$ cat src/rtl/audio_clkgen_if.sv
// Signal bundle for the audio clock generator: run/mode controls in, clocks, strobes and
// frame position out, plus the FSM state for observation.
interface audio_clkgen_if #(
    parameter int W         = 9,
    parameter int SLOT_LOG2 = 1
);
    // en/mode are level controls sampled on every rising clock edge; no handshake, and
    // every output is valid for the whole cycle that follows the edge that produced it.
    logic                 en;
    logic [1:0]           mode;
    logic                 mclk;
    logic                 sclk;
    logic                 lrck;
    logic [W-1:0]         seq;
    logic [SLOT_LOG2-1:0] slot;
    logic                 bit_stb;
    logic                 frame_stb;
    logic                 busy;
    logic [1:0]           state;

    modport master (
        output en, mode,
        input  mclk, sclk, lrck, seq, slot, bit_stb, frame_stb, busy, state
    );

    modport slave (
        input  en, mode,
        output mclk, sclk, lrck, seq, slot, bit_stb, frame_stb, busy, state
    );
endinterface

$ cat src/rtl/audio_clkgen.sv
// Audio clock generator: one free-running frame counter produces mclk, sclk, lrck and
// strobes; a drain state lets the last frame finish cleanly after en drops.
module audio_clkgen #(
    parameter int MCLK_BIT       = 0,
    parameter int SCLK_BIT       = 2,
    parameter int SLOT_BITS_LOG2 = 5,
    parameter int SLOT_LOG2      = 1
) (
    input  logic       i_clock,
    input  logic       i_reset,
    audio_clkgen_if.slave bus
);
    localparam int W = SCLK_BIT + 1 + SLOT_BITS_LOG2 + SLOT_LOG2;
    localparam logic [W-1:0] LEAD = W'(1) << (SCLK_BIT + 1);

    typedef enum logic [1:0] {
        S_IDLE  = 2'd0,
        S_RUN   = 2'd1,
        S_DRAIN = 2'd2
    } state_t;

    state_t         r_state;
    state_t         w_state_nxt;
    logic [W-1:0]   r_seq;
    logic [W-1:0]   w_seq_nxt;
    logic [1:0]     r_mode_q;
    logic [1:0]     w_mode_nxt;
    logic           w_wrap;
    logic           w_running;
    logic [W-1:0]   w_seq_lead;
    logic           w_lrck;

    logic                 r_mclk;
    logic                 r_sclk;
    logic                 r_lrck;
    logic [SLOT_LOG2-1:0] r_slot;
    logic                 r_bit_stb;
    logic                 r_frame_stb;

    assign w_wrap     = (r_seq == {W{1'b1}});
    assign w_running  = (r_state != S_IDLE);
    assign w_seq_lead = r_seq + LEAD;

    always_comb begin
        w_state_nxt = r_state;
        w_seq_nxt   = r_seq;
        w_mode_nxt  = r_mode_q;
        case (r_state)
            S_IDLE: begin
                w_seq_nxt = '0;
                if (bus.en) begin
                    w_state_nxt = S_RUN;
                    w_mode_nxt  = bus.mode;
                end
            end
            S_RUN: begin
                w_seq_nxt = r_seq + 1'b1;
                // A new format only ever starts on a frame boundary.
                if (w_wrap) w_mode_nxt = bus.mode;
                if (!bus.en) w_state_nxt = S_DRAIN;
            end
            S_DRAIN: begin
                w_seq_nxt = r_seq + 1'b1;
                if (bus.en) begin
                    w_state_nxt = S_RUN;
                end else if (w_wrap) begin
                    w_state_nxt = S_IDLE;
                    w_seq_nxt   = '0;
                end
            end
            default: begin
                w_state_nxt = S_IDLE;
                w_seq_nxt   = '0;
            end
        endcase
    end

    // Mode 1 leads mode 0 by one sclk period; mode 2 is a one-sclk pulse at frame start.
    always_comb begin
        w_lrck = r_seq[W-1];
        case (r_mode_q)
            2'd1:    w_lrck = w_seq_lead[W-1];
            2'd2:    w_lrck = (r_seq[W-1:SCLK_BIT+1] == '0);
            default: w_lrck = r_seq[W-1];
        endcase
    end

    always_ff @(posedge i_clock) begin
        if (!i_reset) begin
            r_state     <= S_IDLE;
            r_seq       <= '0;
            r_mode_q    <= 2'd0;
            r_mclk      <= 1'b0;
            r_sclk      <= 1'b0;
            r_lrck      <= 1'b0;
            r_slot      <= '0;
            r_bit_stb   <= 1'b0;
            r_frame_stb <= 1'b0;
        end else begin
            r_state  <= w_state_nxt;
            r_seq    <= w_seq_nxt;
            r_mode_q <= w_mode_nxt;
            // Outputs follow the counter of the previous cycle, so the final drain frame
            // still emits its last position before everything returns to zero.
            if (w_running) begin
                r_mclk      <= r_seq[MCLK_BIT];
                r_sclk      <= r_seq[SCLK_BIT];
                r_lrck      <= w_lrck;
                r_slot      <= r_seq[W-1 -: SLOT_LOG2];
                r_bit_stb   <= (r_seq[SCLK_BIT:0] == '1);
                r_frame_stb <= (r_seq == '0);
            end else begin
                r_mclk      <= 1'b0;
                r_sclk      <= 1'b0;
                r_lrck      <= 1'b0;
                r_slot      <= '0;
                r_bit_stb   <= 1'b0;
                r_frame_stb <= 1'b0;
            end
        end
    end

    assign bus.mclk      = r_mclk;
    assign bus.sclk      = r_sclk;
    assign bus.lrck      = r_lrck;
    assign bus.seq       = r_seq;
    assign bus.slot      = r_slot;
    assign bus.bit_stb   = r_bit_stb;
    assign bus.frame_stb = r_frame_stb;
    assign bus.busy      = w_running;
    assign bus.state     = r_state;
endmodule

$ cat src/flat_wrapper.sv
// flat-port wrapper written by rule: the top's interface ports become plain ports
module audio_clkgen_flat 
#(
    parameter int MCLK_BIT       = 0,
    parameter int SCLK_BIT       = 2,
    parameter int SLOT_BITS_LOG2 = 5,
    parameter int SLOT_LOG2      = 1
)
  (i_clock, i_reset, bus_en, bus_mode, bus_mclk, bus_sclk, bus_lrck, bus_seq, bus_slot, bus_bit_stb, bus_frame_stb, bus_busy, bus_state);
  audio_clkgen_if #(.W(9), .SLOT_LOG2(SLOT_LOG2)) bus_i ();
  input  logic i_clock;
  input  logic i_reset;
  input wire logic [$bits(bus_i.en)-1:0] bus_en;
  input wire logic [$bits(bus_i.mode)-1:0] bus_mode;
  output wire logic [$bits(bus_i.mclk)-1:0] bus_mclk;
  output wire logic [$bits(bus_i.sclk)-1:0] bus_sclk;
  output wire logic [$bits(bus_i.lrck)-1:0] bus_lrck;
  output wire logic [$bits(bus_i.seq)-1:0] bus_seq;
  output wire logic [$bits(bus_i.slot)-1:0] bus_slot;
  output wire logic [$bits(bus_i.bit_stb)-1:0] bus_bit_stb;
  output wire logic [$bits(bus_i.frame_stb)-1:0] bus_frame_stb;
  output wire logic [$bits(bus_i.busy)-1:0] bus_busy;
  output wire logic [$bits(bus_i.state)-1:0] bus_state;
  assign bus_i.en = bus_en;
  assign bus_i.mode = bus_mode;
  assign bus_mclk = bus_i.mclk;
  assign bus_sclk = bus_i.sclk;
  assign bus_lrck = bus_i.lrck;
  assign bus_seq = bus_i.seq;
  assign bus_slot = bus_i.slot;
  assign bus_bit_stb = bus_i.bit_stb;
  assign bus_frame_stb = bus_i.frame_stb;
  assign bus_busy = bus_i.busy;
  assign bus_state = bus_i.state;
  audio_clkgen #(.MCLK_BIT(MCLK_BIT), .SCLK_BIT(SCLK_BIT), .SLOT_BITS_LOG2(SLOT_BITS_LOG2), .SLOT_LOG2(SLOT_LOG2)) u_core (.i_clock(i_clock), .i_reset(i_reset), .bus(bus_i));
endmodule
$ cat config.mk
export PLATFORM = ihp-sg13g2
export DESIGN_NAME = audio_clkgen_flat
export DESIGN_NICKNAME = d
export VERILOG_FILES = /design/src/rtl/audio_clkgen_if.sv /design/src/rtl/audio_clkgen.sv /design/src/flat_wrapper.sv
export SDC_FILE = /design/constraint.sdc
export NUM_CORES = 1
export LEC_CHECK = 0
export BUFFER_PORTS_ARGS = -buffer_cell sg13g2_buf_2
export CAP_MARGIN = 20
export CORE_AREA = 20 20 83 86
export CTS_BUF_LIST = sg13g2_buf_8
export CTS_CLUSTER_SIZE = 7
export DETAILED_ROUTE_END_ITERATION = 6
export DIE_AREA = 0 0 103 106
export PLACE_DENSITY = 0.66
export SYNTH_ARGS = -nofsm -noshare
export SYNTH_HDL_FRONTEND = slang
export SYNTH_SLANG_ARGS = --single-unit
export TNS_END_PERCENT = 1
$ cat constraint.sdc
create_clock -name i_clock -period 0.9 [get_ports i_clock]
set_clock_uncertainty 0.1 [all_clocks]
set_input_delay 0.045 -clock i_clock [delete_from_list [all_inputs] [get_ports i_clock]]
set_output_delay 0.045 -clock i_clock [all_outputs]
set_load 0.005 [all_outputs]
==> results of run 1 <==
==> power groups by stage <==
| stage | logic (W) | registers, W | clock network (W) |
|---|---|---|---|
| after detailed placement | 0.0000811 | 0.00119 | 0 |
| after floorplan | 0.0000381 | 0.00119 | 0 |
| final | 0.0000891 | 0.00118 | 0.000650 |
| after CTS | 0.0000874 | 0.00118 | 0.000667 |
| after global routing | 0.0000990 | 0.00118 | 0.000701 |
| after global placement | 0.0000799 | 0.00119 | 0 |
==> layout by cell type (no fill, tap or decap) <==
| cell | n |
|---|---|
| inv_1 | 4 |
| mux2_1 | 2 |
| and2_1 | 9 |
| buf_4 | 1 |
| nand3_1 | 3 |
| tiehi | 19 |
| buf_2 | 25 |
| or4_1 | 2 |
| or2_1 | 2 |
| buf_1 | 24 |
| xor2_1 | 6 |
| a21oi_1 | 3 |
| a21oi_2 | 1 |
| nor2_1 | 10 |
| nor4_2 | 1 |
| and4_1 | 1 |
| nor2b_1 | 1 |
| dfrbpq_2 | 10 |
| dfrbpq_1 | 9 |
| dlygate4sd3_1 | 2 |
| a221oi_1 | 1 |
| nand4_1 | 2 |
| xnor2_1 | 4 |
| buf_8 | 5 |
| nand2b_1 | 1 |
| nand2_1 | 4 |
| nand2_2 | 4 |
| nor3_2 | 3 |
==> per-stage QoR <==
stage          hold WS (ns)  instances  total power (W)  setup TNS, ns
2_1_floorplan        0.0267         99          0.00123         -0.131
3_3_place_gp          0.117        149          0.00127         -0.284
3_5_place_dp          0.116        149          0.00127         -0.324
4_1_cts              0.0221        159          0.00193         -0.239
5_1_grt              0.0379        159          0.00198         -0.741
6_report             0.0245        159          0.00192         -0.196
==> repair_timing <==
item | CTS | global route
endpoints found under the hold margin | 1 | 0
hold buffers | 2 | 0
gates resized for setup | 5 | 2
setup endpoints to repair | 12 | 17
setup buffers | 0 | 0
pin swaps | 2 | 2
==> registers in the layout, summed over array words and instances (netlist names) <==
name,cells
u_core.r_mode_q,2
u_core.bus.state,2
u_core.bus.lrck,1
u_core.bus.frame_stb,1
u_core.bus.bit_stb,1
u_core.bus.seq,9
u_core.bus.mclk,1
u_core.bus.sclk,1
u_core.bus.slot,1
==> worst max-delay path: cells and delay by family (launching register included) <==
family | cells | cell delay (ns)
muxes | 1 | 0.17
AOI/OAI and AO/OA | 1 | 0.09
and+or+nand+nor | 2 | 0.30
DFF | 1 | 0.19
==> cell families after synthesis <==
group / Yosys count / synth area share [%]
XOR/XNOR: 10 / 9.28
other: 1 / 0.464
flip-flops: 19 / 59.5
AND/OR/NAND/NOR: 43 / 24.5
AO/OA/AOI/OAI: 5 / 3.60
multiplexers: 2 / 2.32
buffers and inverters: 1 / 0.348
==> worst max path at each step <==
| stage | startpoint | end | slack, ns |
|---|---|---|---|
| 4_1_cts | u_core.bus.seq[3] | u_core.r_mode_q[0] | -0.07 |
| 2_1_floorplan | u_core.bus.seq[2] | u_core.r_mode_q[0] | -0.04 |
| 6_report | u_core.bus.seq[7] | u_core.r_mode_q[0] | -0.06 |
| 3_3_place_gp | u_core.bus.seq[7] | u_core.r_mode_q[1] | -0.07 |
| 3_5_place_dp | u_core.bus.seq[7] | u_core.r_mode_q[0] | -0.06 |
| 5_1_grt | u_core.bus.seq[3] | u_core.r_mode_q[0] | -0.13 |
==> routing by layer <==
metal,vias up,part of all wire [%]
Metal4,0,0.96
Metal1,424,-
Metal3,6,38
Metal2,320,61
Metal5,-,0
==> layout make-up <==
| type | instances | area, um2 | area share, % |
|---|---|---|---|
| Inverter | 1 | 5.44 | 0.233 |
| Sequential cell | 19 | 949 | 40.6 |
| Timing Repair Buffer | 52 | 448 | 19.2 |
| Tie cell | 19 | 138 | 5.90 |
| Clock inverter | 3 | 16.3 | 0.698 |
| Clock buffer | 5 | 118 | 5.04 |
| Multi-Input combinational cell | 60 | 664 | 28.4 |
==> summary.md, run 1 <==
| Metric | Value |
|---|---|
| Status | `complete, but fails checks` |
| Failing checks | `setup timing` |
| Hold Path Sink | `u_core.bus.seq[8]` |
| Endpoint class of the critical path | `register` |
| Most common cell in the netlist | `dfrbpq_1` |
| RSZ-0062 raised after global routing | `true` |
| MaxCap Viol Count | `0` |
| Initial antenna violation count | `0` |
| Worst Path Max Fanout | `4` |
| Critical path launch point type | `register` |
| Length of routed wiring on Metal2 | `1920 um` |
| Drt total wl | `3140 um` |
| CTS root buffer | `buf_8` |
| DRC | `0` |
| DRT iter0 DRCs | `38` |
| Final Util | `62.0%` |
| Mapped Avg Cell Area | `19.3 um2` |
| Place WS | `-0.0613 ns` |
| Worst Reg2Reg Path Length in Cells | `4` |
| Dpl hpwl | `between 2000 and 2500 um` |
| Post-synthesis sequential area ratio | `just under 60%` |
| Port Buffer Count | `22` |
| GR Layer Usage Metal4 | `0%` |
| Die Ht | `~110 um` |
| Fin crit share | `107%` |
| Share of cells above drive strength 1 | `31.4%` |
| WL/cell | `19.7 um` |
| Unique masters post-synth | `22` |
| Top FF cell, synth | `dfrbpq_1` |
| Sw frac | `14.8%` |
| First-pass GRT wire length | `5030 um` |
| CTS clock-pin slew for the worst setup and hold paths | `0.03 ns` |
| Drt first pass iters | `4` |
| Mapped cell area | `0.00156 mm2` |
| Fmax | `1040 MHz` |
| Drt via density | `roughly 4.7` |
| Cells after Synth | `81` |
| Grt total ovfl | `0` |
| Sink Count | `19` |
| P_int | `0.00163 W` |
| DR WL Metal3 | `around 1200 um` |
| Net switching power | `0.000284 W` |
| Synthesis warning total | `1` |
| Final Cell Area | `between 0.002 and 0.0025 mm2` |
| GRT busiest layer | `Metal2` |
| Yosys top cell area share | `59.5%` |
| Die Area | `0.0109 mm2` |
| Hold path cells | `3` |
| Peak supply drop | `between 4 and 5 mV` |
| Die Wd | `~100 um` |
| H-tree lvl count | `2` |
| Clock Power Share | `33.9%` |
| Crit-path max cell delay | `0.19 ns` |
| Post-route minimum period | `slightly below 1 ns` |
| P&R area growth vs syn | `49.5%` |
| Cts bufs inserted | `5` |
| Final worst setup slack | `-0.0644 ns` |
| Cell taking the most area after synthesis | `dfrbpq_1` |
| Worst endpoint data arrival time | `0.89 ns` |
| Cell Pwr Density | `819 mW/mm2` |
| Static leakage | `100 nW` |
| Fin nets | `between 150 and 200` |
| Slew Limit Fails | `0` |
| Routed vias | `750` |
| R2r endpoint | `u_core.r_mode_q[0]` |
| Combinational power share | `4.7%` |
| Register bit total from synthesis | `19` |
| Synth top area cells | `dfrbpq_1 (60%), xor2_1 (5.6%), and2_1 (5.2%)` |
| # Taps | `0` |
| Worst Hold Class | `primary input to register` |
| Wire length on Metal4 | `30 um` |
| Setup Crit Path Kind | `register to register` |
| Final hold vios | `0` |
| Post-place instance area | `around 0.0021 mm2` |
| Antenna Cells | `0` |
| R2R Setup Slk | `-0.06 ns` |
| Grt Metal3 use | `5.96%` |
| Setup Viol. Count Final | `6` |
| Vias in the first global route | `815` |
| Antenna-violating nets left | `0` |
| Total GRT Usage | `4.41%` |
| Clock Tree Buf Depth | `2` |
| CP Cell Sequence | `nand4_1, or4_1, a21oi_2, mux2_1` |
| CTS tree | `done` |
| Req. time, crit path | `0.82 ns` |
| Max-fanout violation count | `0` |
| Worst min-delay path startpoint | `i_reset` |
| Rel. slew slack | `a little over nine tenths` |
| Fillers | `210` |
| I/O Pins | `23` |
| Initial core utilization | `approximately 41%` |
| RePlAce Congestion | `about 0.47` |
| Grt Metal2 use | `12.7%` |
| Largest net degree at the start of global routing | `9` |
| Critical path's slowest cell | `dfrbpq_2` |
| Seq pwr share | `approximately three fifths` |
| Critical R2R Launch | `u_core.bus.seq[7]` |
| Core box area | `0.00377 mm2` |
| Worst-Skew Late Latency | `0.14 ns` |
| Most frequent cells after synthesis | `dfrbpq_1 (19), nor2_1 (10), and2_1 (9)` |
| Row cnt | `16` |
| Worst Max-Slew Pin Slew | `0.145 ns` |
No activity file was read; power rests on OpenSTA's default activity.
==> inputs of run 2 (changes only) <==
- PLACE_DENSITY: 0.66 -> default
- clock period: 0.9 -> 1.1 ns (I/O delays scaled with it)
==> run 2 against run 1 <==
Net effect:
- the run now ends clean
- via count shrank 8.7%
- total power shrank 20%
- die area is the same
- cell count shrank 14%
- critical path depth is the same
- worst hold slack lost 0.016 ns
- flip-flop and latch count is the same
- register-to-register slack gained 0.14 ns
- critical endpoint unchanged
- largest cell class unchanged
- highest routed layer unchanged
==> summary.md, run 2 (synthesized netlist as in run 1, its figures left out) <==
| Metric | Value |
|---|---|
| Status | `finished, final reports clean` |
| Largest net degree at the start of global routing | `9` |
| Worst Reg2Reg Path Length in Cells | `4` |
| Initial antenna violation count | `0` |
| Fin crit share | `93.2%` |
| Place WS | `about 0.045 ns` |
| Max reg flops | `9` |
| Post-route minimum period | `1.03 ns` |
| Sink Count | `19` |
| Antenna-violating nets left | `0` |
| DR WL Metal3 | `between 1000 and 1500 um` |
| Commonest non-fill, non-tap cell in the layout | `buf_2` |
| DRC | `0` |
| Drt first pass iters | `4` |
| Static leakage | `114 nW` |
| Critical path's slowest cell | `dfrbpq_1` |
| Final hold vios | `0` |
| Crit-path max cell delay | `0.22 ns` |
| Wire length on Metal4 | `about 22 um` |
| Fin nets | `142` |
| WL/cell | `approximately 20 um` |
| Grt total ovfl | `0` |
| First-pass GRT wire length | `4330 um` |
| RSZ-0062 raised after global routing | `false` |
| Drt total wl | `2680 um` |
| Row cnt | `16` |
| Worst Hold Class | `primary input to register` |
| Drt via density | `5.04` |
| Antenna Cells | `0` |
| Req. time, crit path | `1.02 ns` |
| Dpl hpwl | `between 2000 and 2500 um` |
| Endpoint class of the critical path | `register` |
| RePlAce Congestion | `0.473` |
| Cts bufs inserted | `5` |
| Peak supply drop | `5.55 mV` |
| Routed vias | `685` |
| Setup bufs post-CTS | `0` |
| MaxCap Viol Count | `0` |
| Die Wd | `103 um` |
| CTS tree | `done` |
| Vias in the first global route | `roughly 720` |
| Die Area | `around 0.011 mm2` |
| Hold path cells | `3` |
| CTS clock-pin slew for the worst setup and hold paths | `0.03 ns` |
| Initial core utilization | `41.4%` |
| Worst endpoint data arrival time | `0.95 ns` |
| Fillers | `219` |
| Highest Signal Layer | `Metal4` |
| Setup Viol. Count Final | `0` |
| DRT iter0 DRCs | `37` |
| Rel. slew slack | `between 90% and 100%` |
| Worst Max-Slew Pin Slew | `between 0.15 and 0.2 ns` |
| Port Buffer Count | `22` |
| Setup TNS Final | `0 ns` |
| I/O Pins | `23` |
| Share of cells above drive strength 1 | `25.7%` |
| Final worst setup slack | `about 0.075 ns` |
| Max-fanout violation count | `0` |
| P&R area growth vs syn | `34.6%` |
| # Taps | `0` |
| Slew Limit Fails | `0` |
| Total GRT Usage | `roughly 3.8%` |
| Setup Crit Path Kind | `register to register` |
| Fmax | `975 MHz` |
| Cell Pwr Density | `730 mW/mm2` |
| Worst-Skew Late Latency | `0.14 ns` |
| Die Ht | `106 um` |
| CP Cell Sequence | `nand4_1, or4_1, a21oi_2, mux2_1` |
| Worst Path Max Fanout | `5` |
| H-tree lvl count | `2` |
| Critical path launch point type | `register` |
| Core box area | `0.00377 mm2` |
| CTS root buffer | `buf_8` |
| Length of routed wiring on Metal2 | `1540 um` |
| Most frequent cells in the layout | `buf_2 (23), tiehi (19), dfrbpq_1 (15)` |
| Clock Tree Buf Depth | `2` |
==> run 2: cell count changes in the layout (fill, tap and decap cells not counted), sizes merged <==
cell,change
buf,-20
dlygate4sd3,-1
inv,-2
==> run 2: path summary, 6_finish.rpt <==
kind,from,end,slack (ns)
setup / recovery,u_core.bus.seq[2],u_core.r_mode_q[0],0.07
hold / removal,i_reset,u_core.bus.state[0],0.009
setup reg to reg,u_core.bus.seq[2],u_core.r_mode_q[0],0.07
hold reg to reg,u_core.r_mode_q[0],u_core.bus.lrck,0.22
==> run 2: what timing repair did <==
item / in CTS / in global routing
endpoints found under the setup margin: 0 / 3
hold buffers: 1 / 0
endpoints found under the hold margin: 1 / 0
gates resized for setup: 0 / 5
==> run 2: critical path: cells and delay by family (launching register included) <==
family / cells / cell delay, ns
AO/OA/AOI/OAI: 1 / 0.10
flip-flops: 1 / 0.22
multiplexers: 1 / 0.17
AND/OR/NAND/NOR: 2 / 0.32
==> run 2: report_power, final <==
| group | internal, W | switching (W) | total [W] |
|---|---|---|---|
| clock | 0.000337 | 0.000178 | 0.000515 |
| sequential | 0.000955 | 0.00000920 | 0.000964 |
| combinational | 0.0000280 | 0.0000289 | 0.0000569 |
==> run 2: layout make-up <==
cell class                      instances  area [um2]  share of cell area [%]
Clock inverter                          1        5.44                   0.259
Clock buffer                            5         118                    5.60
Sequential cell                        19         938                    44.6
Tie cell                               19         138                    6.55
Inverter                                1        5.44                   0.259
Multi-Input combinational cell         60         624                    29.7
Timing Repair Buffer                   31         276                    13.1
==> run 2: stage by stage <==
step	utilization (%)	area, um2	power, W	hold WS [ns]	instances
2_1_floorplan	-	1690	0.00100	0.0367	99
4_1_cts	55.5	2090	0.00155	0.00768	136
6_report	55.8	2100	0.00154	0.00875	136
3_3_place_gp	51.8	1950	0.00102	0.127	129
3_5_place_dp	51.8	1950	0.00103	0.126	129
5_1_grt	55.8	2100	0.00159	0.0233	136
==> run 2: routing by layer <==
layer	global-route usage, %	vias up
Metal1	-	379
Metal2	9.89	298
Metal3	5.86	8
Metal4	0	0
Metal5	0	-
==> inputs of run 3 (changes only) <==
- BUFFER_PORTS_ARGS: -buffer_cell sg13g2_buf_2 -> default
- DONT_BUFFER_PORTS: default -> 1
==> run 3 against run 2 <==
Net effect:
- flip-flop and latch count unchanged
- highest routed layer unchanged
- routed wire length decreased by 4.6%
- die area unchanged
- critical endpoint is now u_core.bus.state[0]
==> summary.md, run 3 (synthesized netlist as in run 1, its figures left out) <==
| Metric | Value |
|---|---|
| Combinational power share | `3.2%` |
| Total GRT Usage | `3.54%` |
| Antenna-violating nets left | `0` |
| Critical path's slowest cell | `dlygate4sd3_1` |
| DRC | `0` |
| Critical R2R Launch | `u_core.bus.seq[2]` |
| Worst path buffer plus inverter count | `2` |
| Dpl hpwl | `2020 um` |
| Final Util | `52.0%` |
| Setup Viol. Count Final | `0` |
| Cell Pwr Density | `777 mW/mm2` |
| Share of cells above drive strength 1 | `9.17%` |
| CP Cell Sequence | `dlygate4sd3_1, nand2_1, dlygate4sd3_1, a21oi_1` |
| Grt total ovfl | `0` |
| Worst path most repeated cell | `dlygate4sd3_1` |
| Hold path cells | `2` |
| Peak supply drop | `11.1 mV` |
| Area of the multi-input gates | `624 um2` |
| Setup TNS Final | `0 ns` |
| Req. time, crit path | `1.01 ns` |
| Die Ht | `106 um` |
| Static leakage | `between 100 and 150 nW` |
| Worst-Skew Late Latency | `roughly 0.14 ns` |
| Fin nets | `126` |
| Clock Power Share | `roughly a third` |
| Rel. slew slack | `91.8%` |
| Die Area | `0.0109 mm2` |
| Endpoint class of the critical path | `register` |
| CTS root buffer | `buf_8` |
| Final Cell Area | `0.00196 mm2` |
| Worst endpoint data arrival time | `0.96 ns` |
| Post-route minimum period | `1.05 ns` |
| R2R Setup Slk | `0.06 ns` |
| Row cnt | `16` |
| WL/cell | `21.3 um` |
| Most frequent cells in the layout | `tiehi (19), dfrbpq_1 (16), buf_1 (12)` |
| Commonest non-fill, non-tap cell in the layout | `tiehi` |
| Crit path launch | `i_reset` |
| Core box area | `0.00377 mm2` |
| Worst Reg2Reg Path Length in Cells | `4` |
| Initial antenna violation count | `0` |
| I/O Pins | `23` |
| H-tree lvl count | `2` |
| P_int | `0.00131 W` |
| Max-fanout violation count | `0` |
| R2r endpoint | `u_core.r_mode_q[1]` |
| DRT iter0 DRCs | `26` |
| Fillers | `216` |
| Crit path max-delay family | `buffers and inverters` |
| Setup Crit Path Kind | `primary input to register` |
| Sw frac | `13.8%` |
| Vias in the first global route | `618` |
| RePlAce Congestion | `between 0.4 and 0.5` |
| Crit-path max cell delay | `0.40 ns` |
| Cts bufs inserted | `5` |
| Slew Limit Fails | `0` |
| Worst min-delay path startpoint | `bus_mode[0]` |
| First-pass GRT wire length | `3990 um` |
| RSZ-0062 raised after global routing | `false` |
| Worst Path Max Fanout | `5` |
| Sink Count | `19` |
| MaxCap Viol Count | `0` |
| Place WS | `0.0411 ns` |
| Final hold vios | `0` |
| Critical path launch point type | `primary input` |
| CTS tree | `done` |
| Seq pwr share | `63.2%` |
| Net switching power | `~0.00021 W` |
| Final worst setup slack | `0.0515 ns` |
| Drt first pass iters | `4` |
| Max reg flops | `9` |
| Initial core utilization | `around two fifths` |
| Hold Path Sink | `u_core.r_mode_q[0]` |
| CTS clock-pin slew for the worst setup and hold paths | `0.03 ns` |
| Drt via density | `5.13` |
| Port Buffer Count | `0` |
| Post-place instance area | `around 0.0018 mm2` |
| Die Wd | `between 100 and 150 um` |
| P&R area growth vs syn | `25.5%` |
| # Taps | `0` |
| Worst Max-Slew Pin Slew | `0.205 ns` |
| Antenna Cells | `0` |
| Worst Hold Class | `primary input to register` |
| Reg area | `about 940 um2` |
| Routed vias | `615` |
| Fmax | `954 MHz` |
| Fin crit share | `95.3%` |
| Clock Tree Buf Depth | `2` |
| Largest net degree at the start of global routing | `9` |
| Status | `finished, final reports clean` |
| Drt total wl | `2560 um` |
-- run 3: cell type report --
class,instances,area share (%)
inverter,1,0.277
clock buffer,5,6.01
sequential,19,47.7
tie,19,7.02
timing repair buffer,15,6.93
multi-input combinational,60,31.8
clock inverter,1,0.277
-- run 3: how the worst max path moves through the flow --
stage / cells past startpoint / to / slack (ns)
5_1_grt: 4 / u_core.bus.state[0] / 0.001
3_5_place_dp: 4 / u_core.r_mode_q[1] / 0.04
3_3_place_gp: 4 / u_core.r_mode_q[1] / 0.07
2_1_floorplan: 4 / u_core.r_mode_q[0] / 0.07
6_report: 4 / u_core.bus.state[0] / 0.05
4_1_cts: 4 / u_core.r_mode_q[1] / 0.03
-- run 3: worst reg2reg max path, stage delays in order, from the launching register on --
cell and delay, ns:
dfrbpq_2 0.21, nand4_1 0.13, or4_1 0.20, a21oi_2 0.10
mux2_1 0.17
-- run 3: what timing repair did --
item | in CTS | in global routing
hold buffers | 3 | 0
gates resized for setup | 0 | 4
setup buffers | 0 | 0
endpoints found under the setup margin | 0 | 2
hold endpoints to repair | 12 | 0
-- run 3: power by group through the flow --
stage                      logic, W  clock network (W)  registers [W]
after floorplan           0.0000309                  0       0.000969
after global placement    0.0000405                  0       0.000970
after detailed placement  0.0000413                  0       0.000970
after CTS                 0.0000489           0.000525       0.000963
after global routing      0.0000558           0.000548       0.000964
final                     0.0000487           0.000513       0.000963
-- run 3: metal layers --
layer   track usage [%]  wire length (um)  vias to the layer above
Metal5                0                 0                        -
Metal4                0                23                        0
Metal3             5.17              1060                        6
Metal2             9.70              1480                      259
Metal1                -                 -                      350
-- run 3: metrics by stage --
step	hold slack (ns)	power [W]	instances
after global routing	0.00290	0.00157	120
after floorplan	0.0367	0.00100	99
final	0.00615	0.00152	120
after CTS	0.00263	0.00154	120
after global placement	0.0457	0.00101	111
after detailed placement	0.0599	0.00101	111
